## config.mk

```make
export PLATFORM = asap7
export DESIGN_NAME = store_lane_buffer
export DESIGN_NICKNAME = d
export VERILOG_FILES = /design/src/rtl/store_lane_buffer.sv
export SDC_FILE = /design/constraint.sdc
export NUM_CORES = 1
export LEC_CHECK = 0
export ABC_AREA = 1
export BUFFER_PORTS_ARGS = -buffer_cell BUFx4_ASAP7_75t_R
export CAP_MARGIN = 20
export CORE_ASPECT_RATIO = 0.6
export CORE_MARGIN = 2.5
export CORE_UTILIZATION = 34
export CORNER = TC
export CTS_CLUSTER_DIAMETER = 5
export CTS_CLUSTER_SIZE = 12
export DETAILED_ROUTE_END_ITERATION = 8
export GPL_TIMING_DRIVEN = 0
export SKIP_LAST_GASP = 1
export SLEW_MARGIN = 30
export SYNTH_ARGS = -nofsm -noshare
export SYNTH_HDL_FRONTEND = slang
export SYNTH_SLANG_ARGS = --single-unit
```

## constraint.sdc

```tcl
# times in ps, capacitances in fF
create_clock -name clk -period 410 [get_ports clk]
set_input_delay 61.5 -clock clk [delete_from_list [all_inputs] [get_ports clk]]
set_output_delay 61.5 -clock clk [all_outputs]
set_load 5 [all_outputs]
```

## src/rtl/store_lane_buffer.sv

```systemverilog
// Store lane formatter and FIFO write buffer between MEM stage and data memory.
// Narrows SB/SH/SW into lane-aligned writes with strobes and flags misaligned stores.
module store_lane_buffer #(
   parameter int DEPTH  = 2,
   parameter int ADDR_W = 32
) (
   input  logic              clk,
   input  logic              rst,
   input  logic              st_valid,
   input  logic [1:0]        st_op,
   input  logic [ADDR_W-1:0] st_addr,
   input  logic [31:0]       st_data,
   output logic              st_ready,
   output logic              ades,
   output logic [ADDR_W-1:0] ades_addr,
   output logic              mem_req,
   output logic [ADDR_W-1:0] mem_addr,
   output logic [31:0]       mem_wdata,
   output logic [3:0]        mem_wstrb,
   input  logic              mem_ack,
   output logic              buf_empty
);

   localparam int PW = (DEPTH > 1) ? $clog2(DEPTH) : 1;
   localparam int CW = PW + 1;
   localparam logic [CW-1:0] FULL = CW'(DEPTH);

   logic [ADDR_W-1:0] addr_q [DEPTH];
   logic [31:0]       data_q [DEPTH];
   logic [3:0]        strb_q [DEPTH];

   logic [PW-1:0]     wr_q, wr_d, rd_q, rd_d;
   logic [CW-1:0]     cnt_q, cnt_d;
   logic              ades_q, ades_d;
   logic [ADDR_W-1:0] ades_addr_q, ades_addr_d;

   logic [1:0]        a;
   logic              acc, mis, push, pop;
   logic [31:0]       fmt_data;
   logic [3:0]        fmt_strb;
   logic [ADDR_W-1:0] fmt_addr;

   assign a        = st_addr[1:0];
   assign st_ready = (cnt_q != FULL);
   assign acc      = st_valid & st_ready;
   assign mis      = ((st_op == 2'b01) & a[0]) |
                     ((st_op == 2'b10) & (a != 2'b00));
   assign push     = acc & ~mis & (st_op != 2'b11);
   assign pop      = mem_req & mem_ack;
   assign fmt_addr = {st_addr[ADDR_W-1:2], 2'b00};

   always_comb begin
      fmt_data = '0;
      fmt_strb = '0;
      case (st_op)
         2'b00: begin
            fmt_data = {4{st_data[7:0]}};
            fmt_strb = 4'b0001 << a;
         end
         2'b01: begin
            fmt_data = {2{st_data[15:0]}};
            fmt_strb = a[1] ? 4'b1100 : 4'b0011;
         end
         2'b10: begin
            fmt_data = st_data;
            fmt_strb = 4'b1111;
         end
         default: begin
            fmt_data = '0;
            fmt_strb = '0;
         end
      endcase
   end

   always_comb begin
      wr_d        = wr_q;
      rd_d        = rd_q;
      cnt_d       = cnt_q;
      ades_d      = acc & mis;
      ades_addr_d = ades_addr_q;
      if (acc & mis)
         ades_addr_d = st_addr;
      if (push)
         wr_d = wr_q + PW'(1);
      if (pop)
         rd_d = rd_q + PW'(1);
      if (push & ~pop)
         cnt_d = cnt_q + CW'(1);
      else if (pop & ~push)
         cnt_d = cnt_q - CW'(1);
   end

   always_ff @(posedge clk) begin
      if (rst) begin
         wr_q        <= '0;
         rd_q        <= '0;
         cnt_q       <= '0;
         ades_q      <= 1'b0;
         ades_addr_q <= '0;
      end else begin
         wr_q        <= wr_d;
         rd_q        <= rd_d;
         cnt_q       <= cnt_d;
         ades_q      <= ades_d;
         ades_addr_q <= ades_addr_d;
      end
   end

   // Payload needs no reset: it is only observed while count is non-zero.
   always_ff @(posedge clk) begin
      if (push & ~rst) begin
         addr_q[wr_q] <= fmt_addr;
         data_q[wr_q] <= fmt_data;
         strb_q[wr_q] <= fmt_strb;
      end
   end

   assign mem_req   = (cnt_q != '0);
   assign buf_empty = ~mem_req;
   assign mem_addr  = mem_req ? addr_q[rd_q] : '0;
   assign mem_wdata = mem_req ? data_q[rd_q] : '0;
   assign mem_wstrb = mem_req ? strb_q[rd_q] : '0;
   assign ades      = ades_q;
   assign ades_addr = ades_addr_q;

endmodule

```

; Word level (Yosys, flattened, before mapping)
; Memories as Yosys holds them, arrays and structs flattened. A register that Yosys moved wholly into a read port is not among the register bits.
; Index checks and enable logic that the tools add are counted.
[word_totals]
reg_bits = 37
mem_bits_rw = 132
in_bits = 70
out_inout_bits = 104
mem_count = 3
[op_classes]
add_sub_neg = 4
eq_ne = 4
shifts = 1
mux = 16
n_bitwise = 16
reduce_logical = 4
[mem_list]
columns = name, depth, width, rd, rd_clocked_by_memory_dff, write_ports, line_no
row1 = data_q, 2, 32, 1, 1, 1, 29  ; logic [31:0] data_q [DEPTH];
row2 = addr_q, 2, 30, 1, 1, 1, 28  ; logic [ADDR_W-1:0] addr_q [DEPTH];
row3 = strb_q, 2, 4, 1, 1, 1, 30  ; logic [3:0] strb_q [DEPTH];
[op_table]
columns = cell, count
row1 = 32-bit one-hot mux with 3 select lines, 1
row2 = 32-bit two-way mux, 2
row3 = 4-bit one-hot mux with 3 select lines, 1
row4 = 1-bit AND, 10
row5 = 1-bit two-way mux, 8
row6 = 4-bit two-way mux, 2
row7 = 2-bit nonzero test, 3
row8 = 1-bit inverter, 5
row9 = 2-bit two-way mux, 2
row10 = "2-bit != test, second input constant", 2
row11 = "1-bit by 2-bit << shifter with 4-bit output, first input constant", 1
row12 = "1-bit adder, second input constant", 2
row13 = "2-bit by 1-bit adder with 2-bit output, second input constant", 1
row14 = "2-bit by 1-bit equality test with 1-bit output, second input constant", 1
row15 = "2-bit equality test, second input constant", 1
row16 = 2-bit logical NOT, 1
row17 = "2-bit by 1-bit subtractor with 2-bit output, second input constant", 1
row18 = 1-bit OR, 1

; Depth between registers and ports, before layout
; Gate-level depths: netlist of the first run.
[depth]
depth_word = 10
ltp_mapped = 10
depth_no_buf = 7

; Least setup slack after synthesis of the first run
; OpenSTA, ideal clock, no wires.
[synth_path]
path_kind = reg2out
from = reg cnt_q[0]
to = out mem_addr[26]
arrival_time_ps = 241.3
path_slack_ps = 107.2
path_stages_with_launch = 7
n_path_buf = 3
path_cell_list = DFFHQNx1 BUFx2 AND2x2 INVx1 BUFx2 BUFx2 OA211x2
[synth_via]
elab_chain_cells = 2
[synth_lines]
columns = element, line_no
row1 = start: declaration, 33  ; logic [CW-1:0] cnt_q, cnt_d;
row2 = start signal: assignment, 103  ; cnt_q <= cnt_d;
row3 = 2-bit nonzero test, 118  ; assign mem_req = (cnt_q != '0);
row4 = 32-bit two-way mux, 120  ; assign mem_addr = mem_req ? addr_q[rd_q] : '0;
row5 = end: declaration, 17  ; output logic [ADDR_W-1:0] mem_addr,
; No other way between the ends.

; Worst setup path in the final report of the first run
[layout_path]
from = reg cnt_q[0]
to = out mem_wdata[23]
[layout_via]
elab_chain_cells = 2
[layout_lines]
columns = element, line_no
row1 = 2-bit nonzero test, 118
row2 = 32-bit two-way mux, 121  ; assign mem_wdata = mem_req ? data_q[rd_q] : '0;
row3 = end: declaration, 18  ; output logic [31:0] mem_wdata,
; No other way between the ends.

==> run summary, run 1 <==
The flow ran to the end, and the final reports show no timing, DRC or antenna violations. In the post-synthesis netlist, the biggest area contributors are DFFHQNx1 41%, NAND2x1 12%, OAI21x1 9.7%. The transition time at the pin with the least slew margin came out at between 70 and 80 ps. The die span in y came out at a little under 20 µm.

The first TritonRoute pass finished after 4 iterations. The top achievable clock speed is 2.54 GHz. The number of global-route vias before repair came to between 8,000 and 9,000. The dominant synthesized flop cell is DFFHQNx1.

The floorplan row count came out at 53. The number of cell instances on the worst register-to-register path is 9. By count the netlist is led by 170 x DFFHQNx1, 169 x NAND2x1, 153 x INVx1, 100 x OAI21x1.

The normalized max-slew margin came out at 75.6%. In this run the number of H-tree levels came out at 4. The cell area after synthesis is approximately 120 µm².

Setup repair after global routing left no endpoint under its margin. For this design, the slowest cell found on the critical path is DFFHQNx1. In this run the deepest clock path goes through 2 buffers. The net load switching power is approximately 600 µW. The mean routed wirelength per cell is approximately 2.7 µm. Counting stages on the worst path, the most repeated cell is BUFx3. Of the cells placed in the final design, the portion with a size suffix greater than 1 is between 30% and 40%. Detailed routing inserted a total of ~9,000 vias.

Measured along the x axis, the die boundary spans between 20 and 30 µm. The total power after layout is just under 2000 µW. The area share of the largest cell type after synthesis is approximately two fifths. The floorplan step defined a die boundary enclosing roughly 570 µm².

The max-cap violation count came out at 0. TritonCTS created 17 clock buffers. The worst setup path is captured at an output pin. The detail route stage leaves a number of antenna-violating nets equal to 0.

The post-CTS clock slew at the launch and capture registers of the worst setup and hold paths came out at roughly 14 ps. The final total negative setup slack came out at 0 ps. The share of the clock period used by the worst path after layout is between 90% and 100%. The number of setup violations in the final report came out at 0. The number of stages on the worst hold path came out at 3. The number of buffers inserted by port buffering came out at 170. The reported leakage power is 0.139 µW. Among cell families on the critical path, the largest total delay comes from buffers and inverters. The number of buffers added to fix hold violations after cts is 0.

The number of logic stages on the critical path including buffering is 7. The synthesized area divided by synthesized cell count is 0.125 µm². The worst setup path is launched from a flop. The final net count came out at around 1,200. The synthesized design contains 170 register bits. The critical path contains buffers and inverters numbering 5 combined. The antenna diode instance count came out at 0. The placeable core region came out at around 350 µm². The required time at the endpoint of the critical path is between 300 and 400 ps. The final routed DRC violation total came out at 0. Clock tree synthesis selected as its root buffer the cell BUFx8. The overall fraction of global-route tracks in use is 7.11%.

In the post-route analysis, the smallest setup slack over all paths is roughly 16 ps. The number of distinct library cell variants in the gate-level netlist after synthesis came out at 25. The max-slew violation count came to 0.

The I/O pin count came out at around 170. The part of the power in the clock network is between 20 and 30%. The routed design could run at a clock period as short as 394 ps. The relative area change from synthesis to final layout is 23.4%. The maximum net fanout on the critical path came out at 10. The initial core utilization came out at 34.6%. In this run switching power makes up slightly above 30% of total power. The signal on the critical path passes through BUFx3 > AND2x2 > INVx2 > BUFx6f > BUFx3 > OA211x2 > BUFx4.

The class of the tightest hold or removal check is in -> reg. The half-perimeter wire length after detailed placement came out at roughly 2.7 mm. Timing analysis after detailed placement gives a worst setup slack of 64.3 ps. The arrival time of data at the critical path endpoint is approximately 330 ps.

In the post-synthesis netlist, the cell with the most instances is DFFHQNx1. The total routed wirelength is between 3 and 4 mm. The longest individual stage delay on the worst path came out at ~50 ps. The total overflow reported by the global router came out at 0. The cell count after synthesis came out at roughly 960. The cell accounting for the most synthesized area is DFFHQNx1. Dividing total power by cell area gives a power density of 13,100 nW/µm².

The fraction of the yosys area taken by sequential cells is just over 40%. The number of warnings printed during yosys synthesis came out at 1. The initial detailed-routing violation count is 130. The insertion delay to the later sink of the worst-skew pair came out at around 80 ps.

The relative contribution of sequential cells to total power is between 40% and 50%. The first global-routing pass estimated about 5.0 mm of wire. The placer congestion estimate came out at around 0.55. The worst clock skew on the final layout is ~5.0 ps. The share of total power dissipated in combinational logic is 30.4%. The worst vdd rail ir drop came out at between 3000 and 4000 µV.

The internal power of the cells totals between 1000 and 1500 µW. The number of clock sinks seen by CTS is 170. The average via count per standard cell came out at between 7 and 8. The setup path with the least slack is of type reg -> out. Entering global routing, the biggest net connects 17 pins. TritonCTS built the clock tree. Counting flops with an async set or reset pin after synthesis yields a share of 0%. The hold violation total from the final report came to 0.
metrics by stage:
| stage | cell area (µm²) | hold slack, ps | utilization, % | instances |
|---|---|---|---|---|
| after detailed placement | 140 | 53.1 | 40.5 | 1233 |
| after global routing | 148 | 7.30 | 42.7 | 1265 |
| after global placement | 140 | 52.7 | 40.5 | 1233 |
| after CTS | 148 | 7.58 | 42.7 | 1265 |
| final | 148 | 11.6 | 42.7 | 1265 |
| after floorplan | 120 | 51.4 | - | 957 |
final timing paths:
kind         slack (ps)                  startpoint                         end
max                  16       cnt_q[0]$_SDFFE_PP0P_               mem_wdata[23]
min                  12                 st_addr[18]  ades_addr[18]$_SDFFE_PP0P_
max reg2reg         110       cnt_q[1]$_SDFFE_PP0P_     data_q[1][19]$_DFFE_PP_
min reg2reg          52  ades_addr[27]$_SDFFE_PP0P_  ades_addr[27]$_SDFFE_PP0P_
placed cells by master, fill, tap and decap left out, types with 6 or more instances in the layout:
| cell type | Yosys | routed |
|---|---|---|
| BUFx16f | 0 | 16 |
| INVx1 | 153 | 152 |
| BUFx4 | 0 | 170 |
| OR3x1 | 16 | 16 |
| OA211x2 | 74 | 74 |
| OA21x2 | 74 | 74 |
| NAND2x1 | 169 | 169 |
| AO21x1 | 56 | 56 |
| OAI21x1 | 100 | 100 |
| BUFx2 | 52 | 47 |
| DFFHQNx1 | 170 | 170 |
| BUFx6f | 6 | 7 |
| AOI21x1 | 38 | 38 |
| BUFx3 | 11 | 17 |
| OA22x2 | 8 | 8 |
| NOR2x1 | 6 | 6 |
kinds of logic after synthesis:
family,after synthesis,share of synthesized area [%]
other,1,0.0365
AOI/OAI and AO/OA,350,32.0
and+or+nand+nor,204,15.4
DFF,170,41.4
buffers and inverters,228,10.8
xor gates and xnor gates,3,0.402
power groups by stage:
stage / registers, µW / clock network, µW / logic [µW]
6_report: 791 / 559 / 589
5_1_grt: 797 / 582 / 620
4_1_cts: 791 / 566 / 593
3_5_place_dp: 806 / 0 / 589
3_3_place_gp: 806 / 0 / 586
2_1_floorplan: 799 / 0 / 460
worst reg2reg max path, delay by kind of cell (launching register included):
family / cells / stage delay, ps
AOI/OAI and AO/OA: 2 / 31
buffers and inverters: 3 / 98
DFF: 1 / 64
and+or+nand+nor: 4 / 93
flip-flops by register name, summed over array words and instances, names as in the netlist, named ones only:
| register | flops |
|---|---|
| cnt_q | 2 |
| strb_q | 8 |
| ades_addr | 32 |
| data_q | 64 |
| addr_q | 60 |
| ades | 1 |
| wr_q | 1 |
| rd_q | 1 |
layout make-up:
class,count,area (µm²)
buffer,73,6.25
multi-input combinational,557,57.3
fill,1778,198
timing repair buffer,170,17.4
clock inverter,9,1.14
sequential,170,49.6
clock buffer,23,6.27
tap,106,3.09
inverter,155,6.82
tie,2,0.0875
per-layer routing:
layer  up-vias  routed length (µm)  global-route usage (%)
M3         451                1390                    11.9
M5           0                 280                    3.92
M2        4952                1480                    16.7
M4         160                 273                    2.62
M6           0                   0                       0
M7           -                   0                       0
M1        3481                   -                       -
what timing repair did:
| action | in CTS | in global routing |
|---|---|---|
| endpoints found under the setup margin | 30 | 35 |
| resized for setup | 6 | 3 |
| setup buffers | 0 | 0 |
Note: power is estimated with default switching activity, not from simulation.
==> inputs of run 2 (changes only) <==
==> constraint.sdc (replaced) <==
# times in ps, capacitances in fF
create_clock -name clk -period 450 [get_ports clk]
set_input_delay 67.5 -clock clk [delete_from_list [all_inputs] [get_ports clk]]
set_output_delay 67.5 -clock clk [all_outputs]
set_load 5 [all_outputs]
==> run summary, run 2 (synthesis gave the netlist of run 1 again) <==
The total routed wirelength came out at 3.42 mm (about the same). After global routing, the most crowded layer is M2. The M2 routing resource usage after global routing came out at 16.7% (about the same). The antenna diode instance count is 0 (unchanged). The number of buffers inserted to repair setup after CTS is 0 (unchanged).

The insertion delay to the later sink of the worst-skew pair is 78 ps (about the same). The placeable core region was 346 µm² (unchanged). The path class of the tightest hold or removal check is in -> reg.

The worst clock skew on the final layout is 4.95 ps (-0.0525 ps). The maximum net fanout on the critical path is 10 (unchanged). The final routed DRC violation total came out at 0 (unchanged).

The master cell of the clock root buffer is BUFx8. The number of global-route vias before repair came to 8,201 (unchanged). The total overflow reported by the global router came out at 0 (unchanged). The worst path uses a little over nine tenths of the clock period. The final net count is 1,216 (unchanged). Setup repair after global routing left no endpoint under its margin.

The required time at the endpoint of the critical path is 383 ps (+34 ps). TritonCTS built the clock tree. data_q holds more flip-flops than any other register. The critical-path cell with the highest stage delay is DFFHQNx1.

The remaining number of nets flagged by the antenna check after routing is 0 (unchanged). The normalized max-slew margin was 75.6% (about the same). The maximum level of the CTS H-tree is 4 (unchanged).

The final total negative setup slack is 0 ps (unchanged). The worst setup path is captured at an output pin. The number of placed cells counting well taps came to 1,233 (unchanged). The hold violation total from the final report is 0 (unchanged). The via count was 9,055 (+0.12%).

The flip-flop count of the largest register, all copies and words added came out at 64 (unchanged). The number of buffers on the longest clock path came to 2 (unchanged). The number of CTS-inserted buffers is 17 (unchanged). The half-perimeter wire length after detailed placement came out at 2.66 mm (unchanged). In the layout the commonest cells are 170 x DFFHQNx1, 170 x BUFx4, 169 x NAND2x1. The width of the die came out at 29.2 µm (unchanged). The largest net degree at the start of global routing is 17 (unchanged). The final critical path time including I/O delays and setup is between 400 and 500 ps. The arrival time of data at the critical path endpoint came out at 362 ps (+29 ps). The max-cap violation count came out at 0 (unchanged).

The share of final-layout standard cells stronger than drive strength 1 came out at 38.3% (-0.086 points). The number of buffers inserted by port buffering is 170 (unchanged). The power per standard cell area came out at 11,900 nW/µm² (-8.9%). The number of clock sinks seen by CTS is 170 (unchanged). The post-route cell area is 148 µm² (about the same). The number of buffers and inverters on the critical path came out at 5 (unchanged). The cell area reported after detailed placement came out at 140 µm² (unchanged). The family with the most delay on the worst path is buffers and inverters. The floorplan row count was 53 (unchanged). The placer congestion estimate is 0.550 (unchanged). In this design, the critical path's most frequently occurring cell is BUFx2.

The area of the die is 571 µm² (unchanged). The post-layout instance count excluding filler cells came out at 1,265 (unchanged). Static timing analysis puts the maximum clock frequency at 2.33 GHz. The transition time at the pin with the least slew margin was 78.1 ps (-0.0715 ps). The longest individual stage delay on the worst path came out at 50 ps (about the same). The signal on the critical path passes through BUFx2 > AND2x2 > INVx1 > BUFx2 > BUFx3 > OA211x2 > BUFx4. The post-CTS clock slew at the launch and capture registers of the worst setup and hold paths was 14 ps (about the same). The number of setup violations in the final report is 0 (unchanged). The global-route wire length before repair is 4.96 mm (about the same).

The run finished with clean final reports. The critical path is of the reg -> out type. The initial detailed-routing violation count came out at 140 (+7.7%). The reported leakage power is 0.139 µW (-0.28%). The die span in y is 19.5 µm (unchanged).

The worst vdd rail ir drop came out at 3000 µV (-8.9%). The fill cell instance count of the final layout came out at 1,781 (+0.17%). The global routing usage on M4 is 2.62% (unchanged).

The average via count per standard cell came out at 7.16 (+0.12%). The overall fraction of global-route tracks in use came out at 7.11% (about the same). The total power after layout is 1770 µW (-8.9%). The initial core utilization is 34.6% (unchanged). The fraction of M3 tracks used by global routing came out at 11.9% (unchanged).

The detailed-router iteration count before antenna repair is 4 (unchanged). The I/O pin count came to 174 (unchanged). The max-slew violation count came out at 0 (unchanged). The mean routed wirelength per cell is 2.71 µm (about the same). The relative area change from synthesis to final layout came to 23.3% (about the same). The kind of start point of the critical path is a flop.
[run 2: path summary, 6_finish.rpt]
kind / startpoint / end / slack [ps] / depth (start not counted)
worst max-delay path: cnt_q[0]$_SDFFE_PP0P_ / mem_wdata[23] / 21 / 7
worst min-delay path: st_addr[18] / ades_addr[18]$_SDFFE_PP0P_ / 18 / 3
worst max register to register: cnt_q[1]$_SDFFE_PP0P_ / data_q[1][19]$_DFFE_PP_ / 149 / 9
worst min register to register: ades_addr[27]$_SDFFE_PP0P_ / ades_addr[27]$_SDFFE_PP0P_ / 52 / 1
[run 2: metrics by stage]
stage               hold WS (ps)  worst slack, ps  util [%]
global placement            52.7              100      40.5
detailed placement          53.1             98.3      40.5
finish                      17.7             21.0      42.7
floorplan                   51.4              141         -
CTS                         13.6             9.68      42.7
global route                13.3             2.55      42.7
[run 2: final cells by class]
class / instances / area (µm²) / share of cell area, %
tie cells: 2 / 0.0875 / 0.0592
well taps: 106 / 3.09 / 2.09
clock inverters: 9 / 1.14 / 0.770
multi-input cells: 557 / 57.3 / 38.8
repair buffers: 170 / 17.4 / 11.7
flip-flops and latches: 170 / 49.6 / 33.6
plain buffers: 73 / 6.14 / 4.16
clock buffers: 23 / 6.27 / 4.24
inverters: 155 / 6.81 / 4.61
[run 2: timing repair]
| item | in CTS | in global routing |
|---|---|---|
| hold endpoints to repair | 0 | 0 |
| gates resized for setup | 0 | 3 |
| hold buffers | 0 | 0 |
| endpoints found under the setup margin | 0 | 29 |
[run 2: layer usage]
layer  routed length, µm  part of all wire [%]
M2                  1480                    43
M3                  1390                    41
M4                   269                   7.9
M5                   283                   8.3
M6                     0                     0
M7                     0                     0
[run 2: tightest hold or removal path: cells and delay by family]
family	cells	cell delay (ps)
AOI/OAI and AO/OA	2	21
buffers and inverters	1	24
[run 2: power breakdown]
part	switching (µW)	total, µW	internal [µW]
clock network	205	510	304
registers	69.2	720	651
logic	273	535	262
total	547	1770	1220
==> inputs of run 3 (changes only) <==
--- a/config.mk
+++ b/config.mk
@@ -16,6 +16,7 @@
 export CTS_CLUSTER_SIZE = 12
 export DETAILED_ROUTE_END_ITERATION = 8
 export GPL_TIMING_DRIVEN = 0
+export RECOVER_POWER = 50
 export SKIP_LAST_GASP = 1
 export SLEW_MARGIN = 30
 export SYNTH_ARGS = -nofsm -noshare
==> run summary, run 3 (synthesis gave the netlist of run 1 again) <==
In the layout the commonest cells are 172 x NAND2x1, 170 x DFFHQNx1, 170 x BUFx4. The via count was 9,044 (-0.12%). The max-slew violation count is 0 (unchanged). The largest net degree at the start of global routing is 17 (unchanged). The M3 wire length was 1.39 mm (-0.36%). Setup repair after global routing left no endpoint under its margin. The number of CTS-inserted buffers is 17 (unchanged).

The initial detailed-routing violation count is 136 (-2.9%). The number of cells upsized or downsized after cts is 0 (unchanged). The top achievable clock speed came to 2.33 GHz (about the same).

The final net count is 1,216 (unchanged). The worst clock skew on the final layout is 5.23 ps (+0.283 ps). The post-layout instance count excluding filler cells came out at 1,265 (unchanged).

The half-perimeter wire length after detailed placement was 2.66 mm (unchanged). The master cell of the clock root buffer is BUFx8. The maximum net fanout on the critical path is 10 (unchanged).

The share of final-layout standard cells stronger than drive strength 1 is 37.9% (-0.43 points). The transition time at the pin with the least slew margin is 78.5 ps (+0.419 ps). The flow ran to the end, and the final reports show no timing, DRC or antenna violations.

The number of buffers inserted by port buffering is 170 (unchanged). The global-route wire length before repair came out at 4.96 mm (unchanged). The overall fraction of global-route tracks in use is 7.11% (unchanged). The total power after layout is 1760 µW (-0.13%).

STA classifies the critical path endpoint as an output pin. The clock tree from TritonCTS is built. The I/O pin count came out at 174 (unchanged). The slack of the worst reg-to-reg path is 84 ps (-64 ps).

The number of placed cells counting well taps is 1,233 (unchanged). The number of global-route vias before repair came out at 8,201 (unchanged). The worst hold path begins at st_addr[18].

The detailed-router iteration count before antenna repair was 4 (unchanged). In this run the critical register-to-register path is captured at addr_q[1][28]$_DFFE_PP_. The total routed wirelength came to 3.42 mm (about the same). The arrival time of data at the critical path endpoint came out at 361 ps (about the same). The average via count per standard cell is 7.15 (-0.12%). The remaining number of nets flagged by the antenna check after routing is 0 (unchanged).

The number of stages on the worst hold path is 3 (unchanged). The area of the die is 571 µm² (unchanged). The critical path is of the reg -> out type. The mean routed wirelength per cell came to 2.70 µm (about the same). The area growth from synthesis to layout is 22.8%. The initial core utilization came out at 34.6% (unchanged). The placer congestion estimate came to 0.550 (unchanged). The final total negative setup slack came out at 0 ps (unchanged). The flip-flop count of the largest register, all copies and words added is 64 (unchanged). The number of cell instances on the worst register-to-register path is 8 (-1). The reported leakage power is 0.137 µW (-1.1%). More flip-flops sit in one register than any other, and that register is data_q. The worst reg2reg path startpoint is cnt_q[1]$_SDFFE_PP0P_.

The floorplan row count was 53 (unchanged). The total length of routed M4 wires was 275 µm (+2.2%). The max-cap violation count is 0 (unchanged).

The hold violation total from the final report is 0 (unchanged). The length of routed wiring on M2 came out at 1.48 mm (about the same). The worst vdd rail ir drop came out at 2990 µV (about the same). The number of buffers added to fix hold violations after cts is 0 (unchanged). The number of buffers on the longest clock path came out at 2 (unchanged). The post-CTS clock slew at the launch and capture registers of the worst setup and hold paths is 14 ps (about the same). The worst hold path belongs to the class in -> reg. The insertion delay to the later sink of the worst-skew pair came out at 78 ps (about the same). The final routed DRC violation total came to 0 (unchanged). The share of the clock period used by the worst path after layout came out at 95.3% (about the same).

The die span in y came out at 19.5 µm (unchanged). The total overflow reported by the global router is 0 (unchanged). The end of the worst hold path is ades_addr[18]$_SDFFE_PP0P_. The antenna diode instance count is 0 (unchanged). The worst setup path is launched from a flop. The placeable core region is 346 µm² (unchanged). The number of buffers inserted to repair setup after CTS is 0 (unchanged). The fill cell instance count of the final layout came out at 1,787 (+0.34%).

The final critical path time including I/O delays and setup is 429 ps (-0.249 ps). The number of clock sinks seen by CTS is 170 (unchanged). The width of the die is 29.2 µm (unchanged). The most frequent standard cell in the layout excluding fill and tap cells is NAND2x1.

The number of setup violations in the final report was 0 (unchanged). The required time at the endpoint of the critical path came out at 383 ps (about the same). The maximum level of the CTS H-tree is 4 (unchanged). The normalized max-slew margin was 75.5% (-0.13 points). The power per standard cell area came to 12,000 nW/µm² (+0.29%).
-- run 3: cell types whose count changed in the layout (fill, tap and decap cells not counted), moves of 2 or more --
cell     change
BUFx3        -2
BUFx2        +7
BUFx6f       -4
NAND2x2      -3
NAND2x1      +3
-- run 3: metal layers --
| layer | GRT usage, % | share of wire, % | vias to the layer above |
|---|---|---|---|
| M7 | 0 | 0 | - |
| M6 | 0 | 0 | 0 |
| M5 | 3.92 | 8.2 | 0 |
| M4 | 2.62 | 8.0 | 162 |
| M3 | 11.9 | 41 | 486 |
| M2 | 16.7 | 43 | 4915 |
| M1 | - | - | 3481 |
-- run 3: area by class of cell --
cell class / count / area [µm²] / share of cell area [%]
buffer: 73 / 5.77 / 3.93
clock buffer: 23 / 6.27 / 4.26
clock inverter: 9 / 1.14 / 0.773
inverter: 155 / 6.79 / 4.62
multi-input combinational: 557 / 57.0 / 38.8
sequential: 170 / 49.6 / 33.7
tap: 106 / 3.09 / 2.10
tie: 2 / 0.0875 / 0.0595
timing repair buffer: 170 / 17.4 / 11.8
-- run 3: where the power goes --
group          internal (µW)  switching (µW)
logic                    261             272
clock network            304             205
registers                651            69.1
total                   1220             546
-- run 3: how the worst max path moves through the flow --
stage / startpoint / end / cells after the start / slack [ps]
2_1_floorplan: cnt_q[0]$_SDFFE_PP0P_ / mem_addr[26] / 6 / 141
3_3_place_gp: cnt_q[0]$_SDFFE_PP0P_ / mem_wdata[23] / 7 / 100
3_5_place_dp: cnt_q[0]$_SDFFE_PP0P_ / mem_wdata[23] / 7 / 98
4_1_cts: cnt_q[0]$_SDFFE_PP0P_ / mem_wdata[23] / 7 / 10
5_1_grt: cnt_q[0]$_SDFFE_PP0P_ / mem_wdata[23] / 7 / 3
6_report: cnt_q[0]$_SDFFE_PP0P_ / mem_wdata[23] / 7 / 21
-- run 3: metrics by stage --
stage | instance area [µm²] | hold WS, ps | utilization [%] | worst slack (ps)
detailed placement | 140 | 53.1 | 40.5 | 98.3
CTS | 148 | 13.6 | 42.7 | 9.68
floorplan | 120 | 51.4 | - | 141
global placement | 140 | 52.7 | 40.5 | 100
finish | 147 | 17.7 | 42.5 | 21.2
global route | 147 | 13.3 | 42.5 | 2.55
-- run 3: critical path, cell delays in order (launching register included) --
cell      delay [ps]
DFFHQNx1          50
BUFx2             34
AND2x2            32
INVx1             17
BUFx2             36
BUFx3             34
OA211x2           40
BUFx4             32
